File: src/rtl/dcache_linefill.sv
// Data-cache line fill engine: optionally writes the old line back to memory
// word by word, then refills the line from memory and streams it into the
// cache through the line-side port.
module dcache_linefill #(
    parameter int DATABITS      = 32,
    parameter int CACHEADDRBITS = 5,
    parameter int ADDRBITS      = 32
) (
    input  logic                     clk,
    input  logic                     reset,
    input  logic                     start,
    input  logic                     dirty,
    input  logic [ADDRBITS-1:0]      old_base,
    input  logic [ADDRBITS-1:0]      new_base,
    output logic                     busy,
    output logic                     done,
    output logic                     flush_mode,
    output logic [CACHEADDRBITS-1:0] flush_addr,
    output logic                     flush_write,
    output logic                     line_in_valid,
    output logic [DATABITS-1:0]      line_in,
    input  logic [DATABITS-1:0]      data_out,
    output logic                     mem_req,
    output logic                     mem_we,
    output logic [ADDRBITS-1:0]      mem_addr,
    output logic [DATABITS-1:0]      mem_wdata,
    input  logic                     mem_ack,
    input  logic [DATABITS-1:0]      mem_rdata
);
    // Base address bits above the line offset; the offset itself is dropped.
    localparam int HI = ADDRBITS - CACHEADDRBITS - 2;
    localparam logic [CACHEADDRBITS-1:0] IDX_ONE  = 1;
    localparam logic [CACHEADDRBITS-1:0] IDX_LAST = '1;

    typedef enum logic [2:0] {IDLE, WB_ADDR, WB_WRITE, FILL, DONE} state_t;

    state_t                   state, state_n;
    logic [CACHEADDRBITS-1:0] idx, idx_n;
    logic [HI-1:0]            old_hi, new_hi;
    logic                     fill_wr;
    logic [CACHEADDRBITS-1:0] fill_addr;
    logic [DATABITS-1:0]      fill_data;

    // State and word index. The dirty flag needs no register: it is consumed
    // by the IDLE branch decision in the same cycle start is seen.
    always_ff @(posedge clk or posedge reset) begin
        if (reset) begin
            state <= IDLE;
            idx   <= '0;
        end else begin
            state <= state_n;
            idx   <= idx_n;
        end
    end

    // Capture line bases at request time so the caller may change them freely.
    always_ff @(posedge clk or posedge reset) begin
        if (reset) begin
            old_hi <= '0;
            new_hi <= '0;
        end else if (state == IDLE && start) begin
            old_hi <= old_base[ADDRBITS-1 -: HI];
            new_hi <= new_base[ADDRBITS-1 -: HI];
        end
    end

    // Register returned fill data into a one-cycle cache write; the last one
    // lands in the same cycle as DONE.
    always_ff @(posedge clk or posedge reset) begin
        if (reset) begin
            fill_wr   <= 1'b0;
            fill_addr <= '0;
            fill_data <= '0;
        end else begin
            fill_wr <= (state == FILL) && mem_ack;
            if ((state == FILL) && mem_ack) begin
                fill_addr <= idx;
                fill_data <= mem_rdata;
            end
        end
    end

    assign flush_write   = fill_wr;
    assign line_in_valid = fill_wr;
    assign line_in       = fill_data;

    // Next-state and per-state outputs. mem_ack only matters in WB_WRITE/FILL.
    always_comb begin
        state_n    = state;
        idx_n      = idx;
        busy       = 1'b1;
        flush_mode = 1'b1;
        done       = 1'b0;
        mem_req    = 1'b0;
        mem_we     = 1'b0;
        mem_addr   = '0;
        mem_wdata  = '0;
        flush_addr = fill_addr;
        case (state)
            IDLE: begin
                busy       = 1'b0;
                flush_mode = 1'b0;
                if (start) begin
                    idx_n   = '0;
                    state_n = dirty ? WB_ADDR : FILL;
                end
            end
            WB_ADDR: begin
                // One cycle for the synchronous cache read to produce data_out.
                flush_addr = idx;
                state_n    = WB_WRITE;
            end
            WB_WRITE: begin
                flush_addr = idx;
                mem_req    = 1'b1;
                mem_we     = 1'b1;
                mem_addr   = {old_hi, idx, 2'b00};
                mem_wdata  = data_out;
                if (mem_ack) begin
                    if (idx == IDX_LAST) begin
                        idx_n   = '0;
                        state_n = FILL;
                    end else begin
                        idx_n   = idx + IDX_ONE;
                        state_n = WB_ADDR;
                    end
                end
            end
            FILL: begin
                mem_req  = 1'b1;
                mem_addr = {new_hi, idx, 2'b00};
                if (mem_ack) begin
                    if (idx == IDX_LAST) begin
                        idx_n   = '0;
                        state_n = DONE;
                    end else begin
                        idx_n = idx + IDX_ONE;
                    end
                end
            end
            DONE: begin
                done    = 1'b1;
                state_n = IDLE;
            end
            default: state_n = IDLE;
        endcase
    end
endmodule

File: config.mk
export PLATFORM = asap7
export DESIGN_NAME = dcache_linefill
export DESIGN_NICKNAME = d
export VERILOG_FILES = /design/src/rtl/dcache_linefill.sv
export SDC_FILE = /design/constraint.sdc
export NUM_CORES = 1
export LEC_CHECK = 0
export BUFFER_PORTS_ARGS = -buffer_cell BUFx2_ASAP7_75t_R
export CAP_MARGIN = 20
export CORE_UTILIZATION = 40
export CORNER = WC
export DETAILED_ROUTE_END_ITERATION = 8
export HOLD_SLACK_MARGIN = 12.0
export PLACE_DENSITY_LB_ADDON = 0.1
export SYNTH_ARGS = -nofsm -noshare
export SYNTH_HDL_FRONTEND = slang
export SYNTH_SLANG_ARGS = --single-unit
File: constraint.sdc
# times in ps, capacitances in fF
create_clock -name clk -period 560 [get_ports clk]
set_input_delay 168 -clock clk [delete_from_list [all_inputs] [get_ports clk]]
set_output_delay 168 -clock clk [all_outputs]
set_load 0.5 [all_outputs]
==> results.md, run 1 <==
- First drt pass iteration count: 3
- Die footprint: 246 um2
- DP HPWL: approximately 1300 um
- Flops & latches, synth: 96
- Routed vias/inst: 5.97
- Initial Utilization: 0.408
- Area growth, synth to finish: 30.5%
- WL final: around 1700 um
- Vias post-DR: 5594
- Antenna-violating nets left: 0
- Mapped Cells: 541
- Chip Height: roughly 16 um
- Post-synthesis xor/xnor area fraction: 0.00214
- Pwr Density: just over 9000 nW/um2
- Avg WL per Cell: approximately 1.8 um
- Final hold violations: 0
- Worst vdd ir: 2030 uV
- Hold buffer count at CTS: 0
- Largest net degree at the start of global routing: between 40 and 50
- Sequential area share after synthesis: 0.486
- Startpoint Class: flop
- Tot Pwr: 0.000896 W
- CP Max Fanout: 8
- TritonCTS clock tree: done
- CTS H-tree depth: 3
- Max-cap violations: 0
- Multi-input gate area: 30.0 um2
- Worst min path class: flop to flop
- Worst-Margin Slew: 201 ps
- Slew margin rel.: 0.371
- Fraction of layout instances using a drive strength above 1: 0.557
- CORE AREA: around 180 um2
- Synth cell types: 29
- Fill cell count: 998
- First-pass GRT wire length: roughly 2700 um
- Clk slew on worst S/H paths: 40 ps
- Leak Pwr: approximately 970 nW
- Routability cong.: 0.538
- Row cnt: 50
- Avg Cell Area, Syn: approximately 0.14 um2
- Adder-cell share of the synthesized area: 0
- CTS root buffer: BUFx4
- Failing checks: setup timing
- Worst path arrival time: roughly 400 ps
- Setup TNS: -744 ps
- Drt drc: 0
- Hold path cells: 1
- Maximum clock rate: approximately 1.7 GHz
- Buffer depth of the longest clock path: 2
- Final setup viols: 60
- Clock Skew: 6.78 ps
- Diode count: 0
- R2R cell count: 5
- PnR worst setup slack: -17.0 ps
- Post-synthesis compound-gate area fraction: 0.188
- I/O Pins: between 200 and 250
- Post-synthesis instance area: 74.9 um2
- Global Route Usage Sum: 0.0849
- Initial DRC Count: 110
- CP required: a little under 400 ps
- Count of final max-slew check failures: 0
- Register area: approximately 36 um2
- Crit. End Element: primary output
- Grt total ovfl: 0
- RSZ-0062 raised after global routing: true
- Warnings from Yosys: 1
- Final period utilization: 1.03
- Fin nets: 965
- Critical path type: flop to primary output
- Simple-gate portion of the synthesized area: 0.209
- Final min period: between 500 and 600 ps
- CTS Buf Count: 9
- Clock Sinks: 96
- Vias in the first global route: 5365
- Die width: approximately 16 um
- Outcome: finished with violations
- Worst-skew pair later-pin latency: between 90 and 100 ps
- Main combinational cell family by area after synthesis: simple AND/OR/NAND/NOR gates
- Port buffer count: approximately 220
[flip-flops by register name, indices dropped and copies added, names as in the netlist]
register	flops
fill_addr	5
flush_write	1
idx	5
line_in	32
new_hi	25
old_hi	25
state	3
[per-layer routing]
| metal | track usage | wire length [um] | part of all wire | vias up |
|---|---|---|---|---|
| M4 | 0.0345 | 206 | 0.12 | 106 |
| M6 | 0 | 0 | 0 | 0 |
| M1 | - | - | - | 2159 |
| M3 | 0.158 | 776 | 0.45 | 377 |
| M7 | 0 | 0 | 0 | - |
| M5 | 0.0345 | 95 | 0.055 | 0 |
| M2 | 0.192 | 643 | 0.37 | 2952 |
[cell families after synthesis]
logic type / count (synthesis)
AND/OR/NAND/NOR: 175
buffers and inverters: 135
AO/OA/AOI/OAI: 132
flip-flops: 96
other: 2
XOR/XNOR: 1
[power breakdown]
part | internal [W] | switching [W] | leakage, nW | total, W
logic | 0.000287 | 0.000189 | 688 | 0.000477
clock network | 0.0000385 | 0.0000525 | 29.2 | 0.0000910
registers | 0.000277 | 0.0000505 | 255 | 0.000328
total | 0.000603 | 0.000292 | 973 | 0.000896
[worst max-delay path, cell delays in order (launching register included)]
cell,delay (ps)
DFFASRHQNx1,126
XOR2x2,74
NAND2x2,32
NAND2x1,23
OA21x2,34
BUFx3,24
[synthesized netlist by cell type]
| cell type | instances | area share |
|---|---|---|
| AO21x1 | 2 | 0.0023 |
| BUFx12f | 1 | 0.0035 |
| AOI22x1 | 1 | 0.0019 |
| BUFx4f | 5 | 0.0078 |
| XOR2x2 | 1 | 0.0021 |
| NAND2x2 | 1 | 0.0019 |
| BUFx3 | 12 | 0.014 |
| DFFASRHQNx1 | 96 | 0.49 |
| AND4x1 | 1 | 0.0014 |
| OR2x2 | 34 | 0.040 |
| OR3x1 | 6 | 0.0070 |
| OR4x1 | 3 | 0.0041 |
| OA22x2 | 1 | 0.0019 |
| TIELOx1 | 1 | 0.00058 |
| NOR2x1 | 3 | 0.0035 |
| OA21x2 | 89 | 0.12 |
| INVx1 | 66 | 0.039 |
| INVx2 | 4 | 0.0031 |
| AOI21x1 | 5 | 0.0078 |
| OAI21x1 | 4 | 0.0062 |
| OA211x2 | 29 | 0.045 |
| TIEHIx1 | 1 | 0.00058 |
| AND2x2 | 35 | 0.041 |
| BUFx2 | 45 | 0.044 |
| BUFx6f | 2 | 0.0039 |
| NAND3x2 | 1 | 0.0039 |
| AND3x1 | 8 | 0.0093 |
| NAND2x1 | 83 | 0.097 |
| AO21x2 | 1 | 0.0014 |
[cells in the final DEF, fill, tap and decap left out]
cell,instances
AND2x2,35
AND3x1,8
AND4x1,1
AO21x1,2
AO21x2,1
AOI21x1,5
AOI22x1,1
BUFx10,2
BUFx2,211
BUFx3,30
BUFx4,9
BUFx6f,7
BUFx8,1
DFFASRHQNx1,96
INVx1,63
INVx2,5
INVx3,1
INVx4,3
INVx5,2
INVx6,1
NAND2x1,81
NAND2x2,3
NAND3x2,1
NOR2x1,3
OA211x2,29
OA21x2,89
OA22x2,1
OAI21x1,4
OR2x2,34
OR3x1,6
OR4x1,3
TIEHIx1,96
TIELOx1,2
XOR2x2,1
[area by class of cell]
type,count,share of cell area
tie cells,98,0.0438
clock buffers,13,0.0148
well taps,100,0.0298
repair inverters,2,0.00149
clock inverters,3,0.00298
flip-flops and latches,96,0.372
multi-input cells,308,0.307
inverters,70,0.0334
repair buffers,247,0.195
[path summary, 6_finish.rpt]
path	start	end	slack (ps)
worst min-delay path	idx[3]	idx[3]	90
worst min register to register	idx[3]	idx[3]	90
max in group asynchronous	reset	line_in[29]	312
min in group asynchronous	reset	line_in[5]	99
worst max-delay path	state[0]	flush_addr[0]	-17
worst max register to register	state[1]	line_in[15]	81
[through the flow]
stage                     setup WS (ps)  cell area [um2]  instances  utilization  hold WS, ps
after floorplan                    48.0             79.2        637            -         85.9
after global placement             35.6             94.4        910        0.514         90.6
after detailed placement           33.1             94.4        910        0.514         91.4
after CTS                         -24.3             97.5        937        0.531         90.5
after global routing              -38.8             97.8        937        0.532         89.0
final                             -17.0             97.8        937        0.532         90.0
[what timing repair did]
action	in CTS	in global routing
pin swaps	1	2
setup endpoints to repair	65	69
resized for setup	28	19
setup buffers	8	0
cloned	3	0
Note: power is estimated with default switching activity, not from simulation.
==> run 2: changes to the inputs <==
--- a/config.mk
+++ b/config.mk
@@ -7,11 +7,11 @@
 export LEC_CHECK = 0
 export BUFFER_PORTS_ARGS = -buffer_cell BUFx2_ASAP7_75t_R
 export CAP_MARGIN = 20
-export CORE_UTILIZATION = 40
+export CORE_UTILIZATION = 45
 export CORNER = WC
 export DETAILED_ROUTE_END_ITERATION = 8
 export HOLD_SLACK_MARGIN = 12.0
-export PLACE_DENSITY_LB_ADDON = 0.1
+export PLACE_DENSITY_LB_ADDON = 0.12
 export SYNTH_ARGS = -nofsm -noshare
 export SYNTH_HDL_FRONTEND = slang
 export SYNTH_SLANG_ARGS = --single-unit
==> run 2 against run 1 <==
Sequential power hardly changed. Clock power is 2% lower. Register-to-register slack worse by 12 ps. Combinational power is 2% higher. Worst hold slack better by 0.24 ps. The flow still finishes with violations (setup timing). Global-route usage is 0.79 points higher. Core utilization is 7.0 points higher. Count of clock-buffer cells in the layout is 2 lower. Die area is 9.7% lower.
==> results.md, run 2 (synthesized netlist as in run 1, its figures left out) <==
- Global Route Usage Sum: 0.0927 (+0.00786)
- Count of final max-slew check failures: 0 (unchanged)
- CP required: 392 ps (about the same)
- TritonCTS clock tree: done
- Slew margin rel.: 0.370 (-0.000462)
- Drt drc: 0 (unchanged)
- Grt total ovfl: 0 (unchanged)
- Worst vdd ir: 2230 uV (+9.6%)
- Chip Height: 14.9 um (-5.0%)
- Largest net degree at the start of global routing: 45 (-2.2%)
- Fill cell count: 934 (-6.4%)
- Initial Utilization: 0.460 (+0.0516)
- Die width: 14.9 um (-5.0%)
- Final min period: 575 ps (-1.73 ps)
- CP Max Fanout: 7 (-1)
- Worst path arrival time: 407 ps (-2 ps)
- First drt pass iteration count: 2 (-1)
- Clk slew on worst S/H paths: 43 ps (+2 ps)
- WL final: 1690 um (-1.7%)
- Leak Pwr: 979 nW (+0.64%)
- Final period utilization: 1.03 (-0.00309)
- Port buffer count: 224 (unchanged)
- Hold buffer count at CTS: 0 (unchanged)
- Row cnt: 47 (-6.0%)
- DP Cell Count: 906 (-0.44%)
- Vias in the first global route: 5426 (+1.1%)
- Commonest cells after routing, fill and taps aside: BUFx2 (207), DFFASRHQNx1 (96), TIEHIx1 (96)
- CTS Buf Count: 9 (unchanged)
- Final hold violations: 0 (unchanged)
- Startpoint Class: flop
- Antenna-violating nets left: 0 (unchanged)
- Critical path type: flop to primary output
- Cell Area, Placed: 94.3 um2 (-0.12%)
- Clock Sinks: 96 (unchanged)
- Max reg flops: 32 (unchanged)
- Clock Skew: 6.17 ps (-0.611 ps)
- Setup TNS: -462 ps (+282 ps)
- RSZ-0062 raised after global routing: true
- Fin nets: 970 (+0.52%)
- Failing checks: setup timing
- Max-cap violations: 0 (unchanged)
- Vias post-DR: 5579 (-0.27%)
- PnR worst setup slack: -15.2 ps (+1.73 ps)
- Post-Layout Cell Count: 936 (-0.11%)
- Outcome: finished with violations
- Maximum clock rate: 1.74 GHz (+0.30%)
- Buffer depth of the longest clock path: 2 (unchanged)
- DP HPWL: 1270 um (-1.3%)
- Initial DRC Count: 139 (+26%)
- Fraction of layout instances using a drive strength above 1: 0.558 (+0.00144)
- Routed vias/inst: 5.96 (-0.16%)
- Dpl ws: 30.7 ps (-2.34 ps)
- Routability cong.: 0.568 (+5.6%)
- Avg WL per Cell: 1.81 um (-1.6%)
- CTS root buffer: BUFx4
- Final Cell Area: 98.2 um2 (+0.39%)
- Most common cell after layout, fill and taps aside: BUFx2
- Die footprint: 222 um2 (-9.7%)
- Pwr Density: 9200 nW/um2 (+0.45%)
- Worst min path class: flop to flop
- Final setup viols: 62 (+3.3%)
- Worst-Margin Slew: 202 ps (+0.148 ps)
- I/O Pins: 241 (unchanged)
- CORE AREA: 163 um2 (-11%)
- Worst-skew pair later-pin latency: 95 ps (about the same)
- First-pass GRT wire length: 2680 um (-0.41%)
- Area growth, synth to finish: 31.0%
- Diode count: 0 (unchanged)
- Util after Layout: 0.602 (+0.0696)
- Crit. End Element: primary output
- CTS H-tree depth: 3 (unchanged)
==> run 2: critical path: stages, from the launching register on <==
cell and delay [ps]:
DFFASRHQNx1 99, BUFx3 40, XOR2x2 60, NAND2x2 30, NAND2x1 22, OA21x2 35, BUFx3 24
==> run 2: through the flow <==
| step | hold WS, ps | power, W |
|---|---|---|
| after detailed placement | 91.8 | 0.000785 |
| after global placement | 90.2 | 0.000780 |
| after floorplan | 85.9 | 0.000686 |
| after global routing | 87.9 | 0.000943 |
| after CTS | 91.1 | 0.000908 |
| final | 90.3 | 0.000903 |
==> run 2: cell type report <==
cell class | count | area (um2) | share of cell area
timing repair buffer | 253 | 19.7 | 0.200
inverter | 70 | 3.24 | 0.0330
sequential | 96 | 36.4 | 0.371
tie | 98 | 4.29 | 0.0437
tap | 94 | 2.74 | 0.0279
multi-input combinational | 308 | 29.9 | 0.305
clock buffer | 11 | 1.20 | 0.0122
timing repair inverter | 1 | 0.0875 | 0.000891
clock inverter | 5 | 0.671 | 0.00683
==> run 2: routing by layer <==
layer | part of all wire | track usage | wire (um)
M2 | 0.38 | 0.210 | 639
M3 | 0.45 | 0.169 | 757
M4 | 0.11 | 0.0351 | 182
M5 | 0.066 | 0.0462 | 111
M6 | 0 | 0 | 0
M7 | 0 | 0 | 0
==> run 2: what timing repair did <==
item,4_1_cts,5_1_grt
setup endpoints to repair,65,69
hold endpoints to repair,0,0
pin swaps,5,5
setup buffers,10,3
cloned,2,0
gates resized for setup,51,5
==> run 2: power by group <==
| part | switching [W] | total [W] | internal, W |
|---|---|---|---|
| Combinational | 0.000190 | 0.000487 | 0.000296 |
| Clock | 0.0000551 | 0.0000892 | 0.0000341 |
| Sequential | 0.0000496 | 0.000327 | 0.000277 |
==> run 2: path summary, 6_finish.rpt <==
| path | slack (ps) | from | endpoint | cells after the start |
|---|---|---|---|---|
| worst max-delay path | -15 | state[0] | flush_addr[3] | 6 |
| worst min-delay path | 90 | idx[3] | idx[3] | 1 |
| worst max register to register | 69 | state[2] | new_hi[18] | 6 |
| worst min register to register | 90 | idx[3] | idx[3] | 1 |
| max in group asynchronous | 312 | reset | line_in[24] | 3 |
| min in group asynchronous | 101 | reset | line_in[30] | 2 |
==> run 3: changes to the inputs <==
==> constraint.sdc (replaced) <==
# times in ps, capacitances in fF
create_clock -name clk -period 560 [get_ports clk]
set_input_delay 84 -clock clk [delete_from_list [all_inputs] [get_ports clk]]
set_output_delay 84 -clock clk [all_outputs]
set_load 0.5 [all_outputs]
==> run 3 against run 2 <==
The run now ends clean. Sequential power barely moved. Combinational power fell by 6.8%. Cell area is 1.1% higher. Total power shrank 3.5%. Global-route usage fell by 0.18 points. Core utilization up 0.67 points. Clock power rose by 1%. Non-clock buffer count rose by 33. Final cell count increased by 3.4%. Count of clock-buffer cells in the layout stayed put. Critical path type unchanged.
==> results.md, run 3 (synthesized netlist as in run 1, its figures left out) <==
- Fin nets: 1002 (+3.3%)
- Routability cong.: 0.558 (-1.8%)
- Critical path type: flop to primary output
- Chip Height: 14.9 um (unchanged)
- Grt total ovfl: 0 (unchanged)
- Row cnt: 47 (unchanged)
- Dpl ws: 93.3 ps (+62.6 ps)
- PnR worst setup slack: 27.5 ps (+42.7 ps)
- TritonCTS clock tree: done
- Buffer depth of the longest clock path: 2 (unchanged)
- Pwr Density: 8780 nW/um2 (-4.6%)
- Clock Sinks: 96 (unchanged)
- Maximum clock rate: 1.88 GHz (+8.0%)
- Diode count: 0 (unchanged)
- First-pass GRT wire length: 2630 um (-1.8%)
- Port buffer count: 224 (unchanged)
- CP Max Fanout: 43 (+36)
- Count of final max-slew check failures: 0 (unchanged)
- DP HPWL: 1230 um (-3.1%)
- Worst min path class: input pin to flop
- Vias in the first global route: 5416 (-0.18%)
- Antenna-violating nets left: 0 (unchanged)
- RSZ-0062 raised after global routing: false
- Startpoint Class: flop
- Area growth, synth to finish: 32.5%
- Routed M3 length: 748 um (-1.2%)
- R2R setup slack: 84 ps (+15 ps)
- Setup TNS: 0 ps (+462 ps)
- Largest net degree at the start of global routing: 64 (+42%)
- CTS root buffer: BUFx4
- Leak Pwr: 970 nW (-0.88%)
- Global Route Usage Sum: 0.0909 (-0.00183)
- Initial DRC Count: 166 (+19%)
- DRT M2 WL: 642 um (+0.47%)
- Most common cell after layout, fill and taps aside: BUFx2
- Final Cell Area: 99.3 um2 (+1.1%)
- Die footprint: 222 um2 (unchanged)
- Slew margin rel.: 0.249 (-0.121)
- Die width: 14.9 um (unchanged)
- Routed vias/inst: 5.95 (about the same)
- Crit. End Element: primary output
- Final setup viols: 0 (-100%)
- Routed M4 length: 170 um (-6.6%)
- Commonest cells after routing, fill and taps aside: BUFx2 (282), DFFASRHQNx1 (96), TIEHIx1 (96)
- CTS Buf Count: 9 (unchanged)
- Clk slew on worst S/H paths: 44 ps (about the same)
- Final period utilization: 0.951 (-0.0763)
- CP required: 476 ps (+84 ps)
- Avg WL per Cell: 1.72 um (-4.8%)
- Worst-Margin Slew: 240 ps (+38.7 ps)
- Hold Worst Slack: 24.3 ps (-66.0 ps)
- Final hold violations: 0 (unchanged)
- WL final: 1670 um (-1.5%)
- Worst path arrival time: 448 ps (+41 ps)
- Outcome: finished clean
- Worst-skew pair later-pin latency: 96 ps (about the same)
- Max-cap violations: 0 (unchanged)
- CTS H-tree depth: 3 (unchanged)
- Max reg flops: 32 (unchanged)
- Worst vdd ir: 2060 uV (-7.3%)
- Clock Skew: 7.07 ps (+0.899 ps)
- Cell Area, Placed: 93.6 um2 (-0.67%)
- Initial Utilization: 0.460 (unchanged)
- I/O Pins: 241 (unchanged)
- First drt pass iteration count: 3 (+1)
- Drt drc: 0 (unchanged)
- Fill cell count: 893 (-4.4%)
- CORE AREA: 163 um2 (unchanged)
- Final min period: 532 ps (-42.7 ps)
- Vias post-DR: 5764 (+3.3%)
- Fraction of layout instances using a drive strength above 1: 0.572 (+0.0139)
run 3: cell types whose count changed in the layout (fill, tap and decap cells not counted), sizes merged:
cell	before	now
BUF	264	297
CKINVDC	1	0
run 3: what timing repair did:
item,4_1_cts,5_1_grt
resized for setup,2,2
hold buffers,31,19
setup buffers,3,0
endpoints found under the setup margin,56,35
hold endpoints to repair,31,19
gates cloned,0,0
run 3: power by group:
part | total [W] | internal, W | leakage, nW | switching (W)
clock | 0.0000902 | 0.0000343 | 28.2 | 0.0000559
sequential | 0.000327 | 0.000277 | 255 | 0.0000498
combinational | 0.000454 | 0.000270 | 687 | 0.000184
run 3: critical path, stage by stage, from the launching register on:
cell and delay [ps]:
DFFASRHQNx1 125, BUFx4f 91, NAND2x1 24, OA211x2 64, BUFx2 31
run 3: final timing paths:
| check | cells past startpoint | from | to |
|---|---|---|---|
| worst min register to register | 1 | idx[3] | idx[3] |
| max in group asynchronous | 3 | reset | line_in[28] |
| worst max register to register | 5 | state[2] | line_in[29] |
| worst min-delay path | 2 | start | state[1] |
| worst max-delay path | 4 | state[0] | mem_addr[7] |
| min in group asynchronous | 2 | reset | line_in[5] |
run 3: per-layer routing:
metal / share of wire / global-route usage / vias up
M1: - / - / 2233
M2: 0.39 / 0.209 / 3077
M3: 0.45 / 0.162 / 344
M4: 0.10 / 0.0360 / 110
M5: 0.063 / 0.0446 / 0
M6: 0 / 0 / 0
M7: 0 / 0 / -
run 3: metrics by stage:
| step | power [W] | utilization | std cells |
|---|---|---|---|
| floorplan | 0.000687 | - | 637 |
| global placement | 0.000777 | 0.574 | 899 |
| detailed placement | 0.000782 | 0.574 | 899 |
| CTS | 0.000875 | 0.600 | 949 |
| global route | 0.000909 | 0.609 | 968 |
| finish | 0.000872 | 0.609 | 968 |
run 3: layout make-up:
class / instances / area (um2) / share of cell area
sequential: 96 / 36.4 / 0.367
inverter: 70 / 3.16 / 0.0319
clock inverter: 5 / 0.481 / 0.00485
timing repair buffer: 286 / 21.1 / 0.212
multi-input combinational: 308 / 29.9 / 0.301
tie: 98 / 4.29 / 0.0432
tap: 94 / 2.74 / 0.0276
clock buffer: 11 / 1.20 / 0.0120
